### config.mk
export PLATFORM = asap7
export DESIGN_NAME = seq_multiplier
export DESIGN_NICKNAME = d
export VERILOG_FILES = /design/src/rtl/mul_pkg.sv /design/src/rtl/mul_negate.sv /design/src/rtl/seq_multiplier.sv
export SDC_FILE = /design/constraint.sdc
export NUM_CORES = 1
export LEC_CHECK = 0
export BUFFER_PORTS_ARGS = -buffer_cell BUFx3_ASAP7_75t_R
export CORE_UTILIZATION = 55
export CORNER = TC
export DETAILED_ROUTE_END_ITERATION = 16
export GPL_TIMING_DRIVEN = 0
export PLACE_DENSITY = 0.81
export REMOVE_ABC_BUFFERS = 1
export SLEW_MARGIN = 25
export SYNTH_ARGS = -nofsm -noshare
export SYNTH_HDL_FRONTEND = slang
export SYNTH_SLANG_ARGS = --single-unit
### constraint.sdc
# times in ps, capacitances in fF
create_clock -name clk -period 710 [get_ports clk]
set_clock_uncertainty 10 [all_clocks]
set_input_delay 106.5 -clock clk [delete_from_list [all_inputs] [get_ports clk]]
set_output_delay 106.5 -clock clk [all_outputs]
set_load 10 [all_outputs]
### src/rtl/mul_pkg.sv
// Shared types and defaults for the sequential multiplier.
package mul_pkg;

    localparam int unsigned DEFAULT_WIDTH = 32;

    typedef enum logic [1:0] {
        IDLE = 2'd0,
        CALC = 2'd1,
        FIX  = 2'd2,
        DONE = 2'd3
    } state_t;

endpackage

### src/rtl/mul_negate.sv
// Conditional two's complement: y = en ? -a : a.
module mul_negate #(
    parameter int unsigned W = 32
) (
    input  logic         en,
    input  logic [W-1:0] a,
    output logic [W-1:0] y
);

    always_comb begin
        y = en ? (~a + W'(1)) : a;
    end

endmodule

### src/rtl/seq_multiplier.sv
// Radix-2 shift-add multiplier, one iteration per cycle, signed or unsigned.
// Signed operands are reduced to magnitudes; the sign is reapplied in FIX.
module seq_multiplier
    import mul_pkg::*;
#(
    parameter int unsigned WIDTH = DEFAULT_WIDTH
) (
    input  logic             clk,
    input  logic             rst,
    input  logic             Start,
    input  logic             Signed,
    input  logic [WIDTH-1:0] In1,
    input  logic [WIDTH-1:0] In2,
    output logic             Busy,
    output logic             Done,
    output logic [WIDTH-1:0] Out,
    output logic [WIDTH-1:0] OutHigh,
    output logic             Overflow
);

    localparam int unsigned DW = 2 * WIDTH;
    localparam int unsigned CW = $clog2(WIDTH + 1);

    state_t            state;
    state_t            state_nx;

    logic              sgn;
    logic              neg;
    logic [WIDTH-1:0]  mp;
    logic [DW-1:0]     mc;
    logic [DW-1:0]     acc;
    logic [CW-1:0]     cnt;

    logic [WIDTH-1:0]  mag1;
    logic [WIDTH-1:0]  mag2;
    logic [DW-1:0]     fixed;
    logic              ovf;
    logic              calc_end;

    mul_negate #(.W(WIDTH)) u_neg_in1 (
        .en (Signed & In1[WIDTH-1]),
        .a  (In1),
        .y  (mag1)
    );

    mul_negate #(.W(WIDTH)) u_neg_in2 (
        .en (Signed & In2[WIDTH-1]),
        .a  (In2),
        .y  (mag2)
    );

    mul_negate #(.W(DW)) u_neg_res (
        .en (neg),
        .a  (acc),
        .y  (fixed)
    );

    // CALC spends one extra cycle at cnt==WIDTH to hand off to FIX
    assign calc_end = (cnt == CW'(WIDTH));

    always_comb begin
        if (sgn) begin
            ovf = (fixed[DW-1:WIDTH] != {WIDTH{fixed[WIDTH-1]}});
        end else begin
            ovf = (fixed[DW-1:WIDTH] != '0);
        end
    end

    always_ff @(posedge clk or posedge rst) begin
        if (rst) begin
            state <= IDLE;
        end else begin
            state <= state_nx;
        end
    end

    always_comb begin
        state_nx = state;
        case (state)
            IDLE: if (Start)    state_nx = CALC;
            CALC: if (calc_end) state_nx = FIX;
            FIX:                state_nx = DONE;
            DONE:               state_nx = IDLE;
            default:            state_nx = IDLE;
        endcase
    end

    always_comb begin
        Busy = (state == CALC) || (state == FIX);
        Done = (state == DONE);
    end

    always_ff @(posedge clk or posedge rst) begin
        if (rst) begin
            sgn      <= 1'b0;
            neg      <= 1'b0;
            mp       <= '0;
            mc       <= '0;
            acc      <= '0;
            cnt      <= '0;
            Out      <= '0;
            OutHigh  <= '0;
            Overflow <= 1'b0;
        end else begin
            case (state)
                IDLE: begin
                    if (Start) begin
                        sgn <= Signed;
                        neg <= Signed & (In1[WIDTH-1] ^ In2[WIDTH-1]);
                        mc  <= DW'(mag1);
                        mp  <= mag2;
                        acc <= '0;
                        cnt <= '0;
                    end
                end
                CALC: begin
                    if (!calc_end) begin
                        if (mp[0]) begin
                            acc <= acc + mc;
                        end
                        mc  <= mc << 1;
                        mp  <= mp >> 1;
                        cnt <= cnt + CW'(1);
                    end
                end
                FIX: begin
                    Out      <= fixed[WIDTH-1:0];
                    OutHigh  <= fixed[DW-1:WIDTH];
                    Overflow <= ovf;
                end
                default: ;
            endcase
        end
    end

endmodule

After elaboration in Yosys (flattened, before gate mapping)
Cells that the tools add are included.
{ "totals": {"ff_bits": 235, "input_bits": 68, "out_inout_bits": 67, "word_cells": 59} }
{ "classes": {"addsub": 5, "eq_ne": 9, "n_mux": 20, "bitwise": 7, "reduce_logical": 8} }
{ "op_table": {"columns": ["operator", "n"], "rows": [
  ["$mux W64", 6],
  ["$pmux W64 S2", 2],
  ["$mux W32", 4],
  ["$add A32 B1 Y32 const B", 2],
  ["$add A64 B1 Y64 const B", 1],
  ["$add A64 B64 Y64", 1],
  ["$not A32 Y32", 2],
  ["$not A64 Y64", 1],
  ["$pmux W32 S2", 1],
  ["$ne A32 B32 Y1", 1],
  ["$reduce_bool A32 Y1", 1],
  ["$mux W6", 2],
  ["$pmux W6 S2", 1],
  ["$ne A2 B2 Y1 const B", 4],
  ["$pmux W2 S4", 1],
  ["$add A6 B1 Y6 const B", 1],
  ["$eq A6 B6 Y1 const B", 1],
  ["$eq A2 B2 Y1 const B", 2],
  ["$mux W2", 2],
  ["$reduce_and A2 Y1", 2],
  ["$reduce_and A4 Y1", 1],
  ["$and A1 B1 Y1", 3],
  ["$reduce_and A3 Y1", 1],
  ["$eq A2 B1 Y1 const B", 1],
  ["5 further kinds", 5]
]} }

Depth between registers and ports, before layout
Gate-level depths: netlist (run 1).
{ "depth": {"ltp_word": 5, "ltp_mapped": 13, "depth_no_buf": 12} }

Modules after synthesis
A second synthesis (run 1) with hierarchy kept.
{ "unflattened": {"cells_unflattened": 2357, "hier_area_um2": 306.953} }
{ "by_module_without_submodules": {"columns": ["module", "instances", "cells_each", "area_per_inst_um2", "seq_area_each_um2"], "rows": [
  ["seq_multiplier", 1, 1899, 252.657, 89.084],
  ["mul_negate (u_neg_res)", 1, 242, 27.994, 0.000],
  ["mul_negate (u_neg_in1 ...)", 2, 108, 13.151, 0.000]
]} }

Worst setup path after synthesis (run 1)
Ideal clock, no wire load.
{ "synth_timing": {"path_type": "input to register", "startpoint": "input In1[2]", "endpoint": "register mc[30]", "setup_time_ps": 26.4, "arrival_time_ps": 501.9, "t_required_ps": 673.6, "path_slack_ps": 171.7, "cell_stages": 10, "path_buffers": 0, "cell_sequence": "OR3x1 -> OR5x1 -> OR5x1 -> OR5x1 -> OR5x1 -> OR4x1 -> OA21x2 -> XNOR2x1 -> AO21x1 -> OAI21x1"} }
{ "synth_between": {"elab_chain_cells": 5} }
{ "synth_lines": {"columns": ["element", "line", "rtl"], "rows": [
  ["start, declared", "seq_multiplier.sv:12", "input logic [WIDTH-1:0] In1,"],
  ["$not A32 Y32", "mul_negate.sv:11", "y = en ? (~a + W'(1)) : a;"],
  ["$add A32 B1 Y32", "mul_negate.sv:11", null],
  ["$mux W32", "mul_negate.sv:11", null],
  ["$mux W64", "seq_multiplier.sv:107", "if (Start) begin"],
  ["$pmux W64 S2", "seq_multiplier.sv:105", "case (state)"],
  ["end signal, assigned", "seq_multiplier.sv:110", "mc <= DW'(mag1);"],
  ["end signal, assigned", "seq_multiplier.sv:121", "mc <= mc << 1;"],
  ["end, declared", "seq_multiplier.sv:30", "logic [DW-1:0] mc;"]
]} }
Every way passes these cells. The select of a mux whose other input is x is not followed.
A chain may end at the register's enable or synchronous reset.

Worst setup path after layout (run 1)
{ "layout_timing": {"startpoint": "register state[0]", "endpoint": "register acc[55]"} }
{ "layout_between": {"elab_chain_cells": 3, "elab_cells_between_ends": 8, "classes_between": "eq/ne: 4; mux: 1; reduce/logical: 3"} }
{ "layout_lines": {"columns": ["element", "line", "rtl"], "rows": [
  ["start, declared", "seq_multiplier.sv:24", "state_t state;"],
  ["start signal, assigned", "seq_multiplier.sv:73", "state <= state_nx;"],
  ["$eq A2 B1 Y1 / $logic_not A2 Y1 (equally long branches)", "seq_multiplier.sv:105", null],
  ["$ne A2 B2 Y1 (no source line) / $reduce_bool A2 Y1 (equally long branches)", null, null],
  ["$reduce_and A4 Y1 (no source line)", null, null],
  ["end signal, assigned", "seq_multiplier.sv:119", "acc <= acc + mc;"],
  ["end, declared", "seq_multiplier.sv:31", "logic [DW-1:0] acc;"]
]} }
Parallel ways exist; a longest one is shown, timed or not.

==> metrics.md, run 1 <==
| Metric | Value |
|---|---|
| Status | `finished, final reports clean` |
| Post-CTS Setup Bufs | `0` |
| Die area | `between 600 and 700 um2` |
| Minimum clock period | `628.5 ps` |
| CTS tree | `built` |
| Number of synthesized register bits | `235` |
| Commonest cells in the netlist | `239 x AO21x1, 235 x DFFASRHQNx1, 191 x BUFx2, 169 x INVx1, 162 x OAI21x1` |
| PortBufs | `around 130` |
| CORE AREA | `554.3 um2` |
| Antenna diode count | `0` |
| Antenna Nets Post-Route | `0` |
| Die height | `between 20 and 30 um` |
| Synth area leaders | `DFFASRHQNx1 29%, XNOR2x2 8.4%, AO21x1 6.8%` |
| WL final | `6.857 mm` |
| Mapped Cells | `2374` |
| P&R area growth vs syn | `9.410%` |
| Die W | `around 26 um` |
| Maximum number of pins on one net before global-route repair | `59` |
| Critical path class | `register to register` |
| DP HPWL | `5.520 mm` |
| Final setup TNS | `0 ps` |
| Asr flop ratio synth | `100.0%` |
| Crit path launch type | `register` |
| Final net count | `2691` |
| M2 GRT Util | `between 20 and 30%` |
| CTS Buf Count | `15` |
| Drt pass-1 iters | `4` |
| Worst-Margin Slew | `~130 ps` |
| Residual DRC | `0` |
| HP Class | `input pin to async pin` |
| Syn Area/Cell | `0.1298 um2` |
| Starting DRT DRC Count | `601` |
| Post-Layout Cell Count | `2805` |
| Worst-Skew Late Latency | `88 ps` |
| Fin. max-slew vios | `0` |
| P_leak | `269.2 nW` |
| Number of setup violations in the final report | `0` |
| GR Util All Layers | `roughly 12%` |
| Critical path peak fanout | `13` |
| Max_cap viols | `0` |
| First-pass GRT wire length | `about 11 mm` |
| Post_cts resized | `0` |
| Grt M3 use | `25.59%` |
| Layout cell share with drive strength beyond 1 | `roughly 37%` |
| Design area | `between 300 and 400 um2` |
| Synth area leader | `DFFASRHQNx1` |
| Gr busiest metal | `M2` |
| Vias/cell | `between 8 and 9` |
| Peak supply drop | `3214 uV` |
| Data arrival, critical path | `between 600 and 700 ps` |
| H-tree depth | `1` |
| Post-synthesis sequential area ratio | `28.92%` |
| Grt ovf | `0` |
| I/O pin count | `roughly 140` |
| Std cell rows | `87` |
| Synth unique cells | `42` |
| Fmax | `1591 MHz` |
| RSZ-0062 raised after global routing | `false` |
| Root Driver | `BUFx8` |
| Final GP Congestion | `0.6194` |
| Number of global-route vias before repair | `20.69k` |
| Effective utilization at floorplan | `between 50% and 60%` |
| Most common cell in the netlist | `AO21x1` |
| Critical Path RT | `roughly 760 ps` |
| GR Util M4 | `2.449%` |
| PwrDens | `10540 mW/mm2` |
| Placed instance count | `2777` |
| Power, Total | `3.551 mW` |
| Crit path capture type | `register` |
| Post-DP Area | `330.8 um2` |
| Hold Vio Cnt, Final | `0` |
| Clk sinks | `235` |
| Total number of vias | `23.16k` |
| Yosys top cell area share | `28.92%` |
| Final period utilization | `88.53%` |
| Hold Buf Count CTS | `0` |
| Yosys warnings | `1` |
| Synth Flop Type | `DFFASRHQNx1` |
| Clock Path Buffers | `3` |
| Slew headroom | `between 50% and 60%` |
| Worst-path clk slew | `~17 ps` |
| Mapped cell area | `slightly above 300 um2` |
| Drt wl/cell | `about 2.4 um` |
## stage by stage
| step | worst slack [ps] | utilization [%] | hold WS, ps |
|---|---|---|---|
| global route | 60.88 | 60.80 | 17.34 |
| finish | 81.45 | 60.80 | 20.81 |
| detailed placement | 86.24 | 59.68 | 46.05 |
| global placement | -747.6 | 57.79 | 45.84 |
| CTS | 81.55 | 60.71 | 19.86 |
| floorplan | -414.7 | - | 43.91 |
## registers in the layout, summed over array words and instances (netlist names)
signal	cells
cnt	6
mc	64
neg	1
Overflow	1
mp	32
sgn	1
Out	32
OutHigh	32
acc	64
state	2
## worst max-delay path, cell delays in order, from the launching register on
cell	delay (ps)
DFFASRHQNx1	106
INVx1	33
NAND2x1	46
BUFx6f	34
BUFx6f	24
OR3x1	48
BUFx6f	35
BUFx6f	23
BUFx6f	24
NAND2x1	38
BUFx6f	38
BUFx6f	26
BUFx6f	23
BUFx6f	23
OA211x2	39
AOI21x1	13
## cells by family after synthesis
group | synth area share, %
compound gates | 26.36
xor+xnor | 13.19
fa+ha+maj | 2.154
buf+inv | 7.180
flops | 28.92
other cells | 0.01420
simple gates | 22.18
## final timing paths
kind / from / slack (ps) / to / cells past startpoint
min in group clk: In1[0] / 35 / mc[0] / 2
min reg2reg: mp[9] / 46 / mp[9] / 1
max: state[0] / 81 / acc[55] / 15
max in group asynchronous: rst / 472 / cnt[2] / 5
min: rst / 21 / Out[8] / 2
max reg2reg: state[0] / 81 / acc[55] / 15
## area by class of cell
cell class / instances / area (um2)
tie: 235 / 10.28
multi-input combinational: 1770 / 196.8
inverter: 169 / 7.436
tap: 174 / 5.074
sequential: 235 / 89.08
clock inverter: 5 / 0.4520
timing repair buffer: 196 / 22.63
clock buffer: 21 / 5.278
fill: 2723 / 217.3
## routing by layer
metal,vias up,wire length (um)
M7,-,0
M6,0,0
M5,2,96
M4,115,838
M3,1652,3447
M2,12906,2475
M1,8486,-
## report_power, final
group | leakage [nW] | switching, mW | internal [mW]
registers | 37.7 | 0.299 | 0.587
logic | 223 | 1.23 | 1.13
clock network | 8.62 | 0.145 | 0.158
## layout by cell type (no fill, tap or decap), drive strengths merged, types with 6 or more instances in the layout
cell type  synthesis  routed
AND2             153     153
AND3             117     117
AND4              84      84
AND5              27      27
AO21             239     239
AO211              6       6
AO221             25      25
AO31              14      14
AO32               6       6
AOI21             27      27
BUF              199     217
DFFASRHQN        235     235
INV              169     174
MAJ               49      49
NAND2            106     106
NAND3             10      10
NOR2              71      71
OA21             159     159
OA211             33      33
OA22              14      14
OA31              10      10
OAI21            162     162
OAI22             13      13
OR2               66      66
OR3               81      81
OR4               12      12
OR5               10      10
TIEHI              1     235
XNOR2            164     164
XOR2              89      89
No activity file was read; power rests on OpenSTA's default activity.
==> run 2: changes to the inputs <==
CELL_PAD_IN_SITES_DETAIL_PLACEMENT = 2   (was unset)
CELL_PAD_IN_SITES_GLOBAL_PLACEMENT = 2   (was unset)
CORE_UTILIZATION = 42   (was 55)
PLACE_DENSITY = 0.86   (was 0.81)
clock period = 620 ps   (was 710 ps; I/O delays follow)
==> run 2 against run 1 <==
Final cell count is 3.0% higher; critical path depth is 1 lower; clock power is 22% higher; combinational power is 17% higher; critical path type unchanged; setup slack worse by 53 ps; count of clock-buffer cells in the layout is 3 lower; sequential cell count stayed put; via count is 1.6% higher.
==> metrics.md, run 2 (same netlist as run 1, synthesis figures left out) <==
| Metric | Value |
|---|---|
| Status | `finished, final reports clean` |
| Hold Buf Count CTS | `0 (unchanged)` |
| CP cell instances | `INVx1 -> NAND2x1 -> BUFx6f -> BUFx6f -> BUFx6f -> OR2x2 -> BUFx6f -> NAND2x1 -> BUFx6f -> BUFx6f -> BUFx6f -> BUFx6f -> OA211x2 -> AO21x1` |
| Slew headroom | `56.19% (-2.9 points)` |
| WL final | `8.359 mm (+22%)` |
| Grt ovf | `0 (unchanged)` |
| Top flop regs | `acc x64, mc x64` |
| First-pass GRT wire length | `12.78 mm (+19%)` |
| Critical path class | `register to register` |
| Number of setup violations in the final report | `0 (unchanged)` |
| Post-Layout Cell Count | `2890 (+3.0%)` |
| Layout cell share with drive strength beyond 1 | `37.48% (+0.19 points)` |
| Final GP Congestion | `0.6030 (-2.6%)` |
| Sequential share of power | `24.6% (-0.4 points)` |
| P_sw | `1.998 mW (+19%)` |
| Top Metal Used | `M7` |
| Die height | `29.08 um (+13%)` |
| Fin. max-slew vios | `0 (unchanged)` |
| Critical path's top delay family | `buffers and inverters` |
| PwrDens | `12220 mW/mm2 (+16%)` |
| Placed instance count | `2859 (+3.0%)` |
| Drt wl/cell | `2.892 um (+18%)` |
| M4 WL post-DR | `518 um (-38%)` |
| DP HPWL | `6.693 mm (+21%)` |
| WL M2 | `3.309 mm (+34%)` |
| GR Util All Layers | `11.54% (-0.70 points)` |
| HP Class | `input pin to async pin` |
| Worst-path clk slew | `18 ps (about the same)` |
| CTS Buf Count | `17 (+2)` |
| Clock share of power | `8.9% (+0.4 points)` |
| Final period utilization | `95.33% (+6.8 points)` |
| Post_cts resized | `0 (unchanged)` |
| Peak supply drop | `5937 uV (+85%)` |
| Slowest stage delay, CP | `109 ps (+3 ps)` |
| Crit path capture type | `register` |
| CTS tree | `built` |
| Critical path peak fanout | `15 (+2)` |
| Fmax | `1692 MHz (+6.3%)` |
| Crit path launch type | `register` |
| Antenna Nets Post-Route | `0 (unchanged)` |
| Critical Path Most Common Cell | `BUFx6f` |
| Post-CTS Setup Bufs | `0 (unchanged)` |
| Maximum number of pins on one net before global-route repair | `59 (unchanged)` |
| Comb pwr share | `66.5% (about the same)` |
| Critical Path RT | `682 ps (-79 ps)` |
| Worst-Margin Slew | `140.2 ps (+9.324 ps)` |
| Effective utilization at floorplan | `42.17% (-13 points)` |
| Total number of vias | `23.52k (+1.6%)` |
| Worst path bufs/invs | `9 (-1)` |
| Design area | `340.6 um2 (+1.1%)` |
| Antenna diode count | `0 (unchanged)` |
| Std cell rows | `100 (+15%)` |
| Dpl ws | `35.74 ps (-50.50 ps)` |
| Fill cells | `4671 (+72%)` |
| Clk sinks | `235 (unchanged)` |
| P_leak | `271.7 nW (+0.91%)` |
| Starting DRT DRC Count | `518 (-14%)` |
| Clock Path Buffers | `3 (unchanged)` |
| Residual DRC | `0 (unchanged)` |
| Sw frac | `48.01% (+0.82 points)` |
| Final worst slack | `28.93 ps (-52.52 ps)` |
| Post-DP Area | `333.9 um2 (+0.93%)` |
| Max_cap viols | `0 (unchanged)` |
| Hold Vio Cnt, Final | `0 (unchanged)` |
| M3 Wirelength | `4.392 mm (+27%)` |
| Slowest stage cell on the critical path | `DFFASRHQNx1` |
| H-tree depth | `1 (unchanged)` |
| Minimum clock period | `591.1 ps (-37.48 ps)` |
| Commonest non-fill, non-tap cell in the layout | `AO21x1` |
| I/O pin count | `135 (unchanged)` |
| RSZ-0062 raised after global routing | `false` |
| P&R area growth vs syn | `10.57%` |
| Power, Total | `4.161 mW (+17%)` |
| Cell internal pwr | `2.163 mW (+15%)` |
| Root Driver | `BUFx8` |
| Most frequent cells in the layout | `239 x AO21x1, 235 x DFFASRHQNx1, 235 x TIEHIx1, 168 x INVx1, 162 x OAI21x1` |
| PortBufs | `134 (unchanged)` |
| Drt pass-1 iters | `4 (unchanged)` |
| Data arrival, critical path | `653 ps (-26 ps)` |
| CORE AREA | `730.5 um2 (+32%)` |
| Vias/cell | `8.139 (-1.4%)` |
| Die W | `29.08 um (+13%)` |
| Number of global-route vias before repair | `22.33k (+7.9%)` |
| Worst-Skew Late Latency | `90 ps (+2 ps)` |
| Die area | `845.7 um2 (+28%)` |
| Final net count | `2698 (+0.26%)` |
## run 2: cell count changes in the layout (fill, tap and decap cells not counted), moves of 2 or more
cell    previous run  this run
BUFx2              2         0
INVx4              2         4
BUFx8              5         3
BUFx10             3         1
BUFx6f            52        57
INVx5              0         3
## run 2: metrics by stage
stage | util (%) | setup TNS (ps) | hold slack, ps
final | 46.63 | 0 | 3.716
after global routing | 46.63 | 0 | 3.287
after CTS | 46.56 | 0 | 6.338
after detailed placement | 45.71 | 0 | 46.45
after global placement | 44.16 | -144901 | 46.18
after floorplan | - | -58557 | 43.91
## run 2: worst register-to-register path, stage delays in order (launching register included)
cell and delay (ps):
DFFASRHQNx1 109, INVx1 42, NAND2x1 24, BUFx6f 29, BUFx6f 25, BUFx6f 28
OR2x2 50, BUFx6f 38, NAND2x1 55, BUFx6f 42, BUFx6f 27, BUFx6f 32
BUFx6f 23, OA211x2 27, AO21x1 16
## run 2: path summary, 6_finish.rpt
path | startpoint | end | slack [ps] | depth (start not counted)
max in group asynchronous | rst | mp[26] | 374 | 5
setup reg to reg | state[0] | mc[2] | 29 | 14
min in group clk | In1[0] | mc[0] | 19 | 2
hold / removal | rst | OutHigh[10] | 4 | 2
setup / recovery | state[0] | mc[2] | 29 | 14
hold reg to reg | mp[7] | mp[7] | 46 | 1
## run 2: area by class of cell
type	count	area, um2	share of cell area, %
flip-flops and latches	235	89.08	26.15
inverters	169	7.436	2.183
well taps	251	7.319	2.149
multi-input cells	1770	196.8	57.78
tie cells	235	10.28	3.018
clock inverters	11	0.9769	0.2868
repair buffers	201	23.50	6.900
clock buffers	18	5.220	1.532
## run 2: layer usage
metal,track usage [%],up-vias
M3,25.43,1017
M7,0,-
M5,1.349,2
M4,1.414,107
M6,0,2
M2,27.46,13892
M1,-,8502
## run 2: power groups by stage
stage	registers (mW)	clock network, mW	logic (mW)
floorplan	0.966	0	2.24
detailed placement	1.03	0	2.74
CTS	1.02	0.374	2.75
global route	1.04	0.388	2.87
finish	1.02	0.371	2.77
global placement	1.04	0	2.63
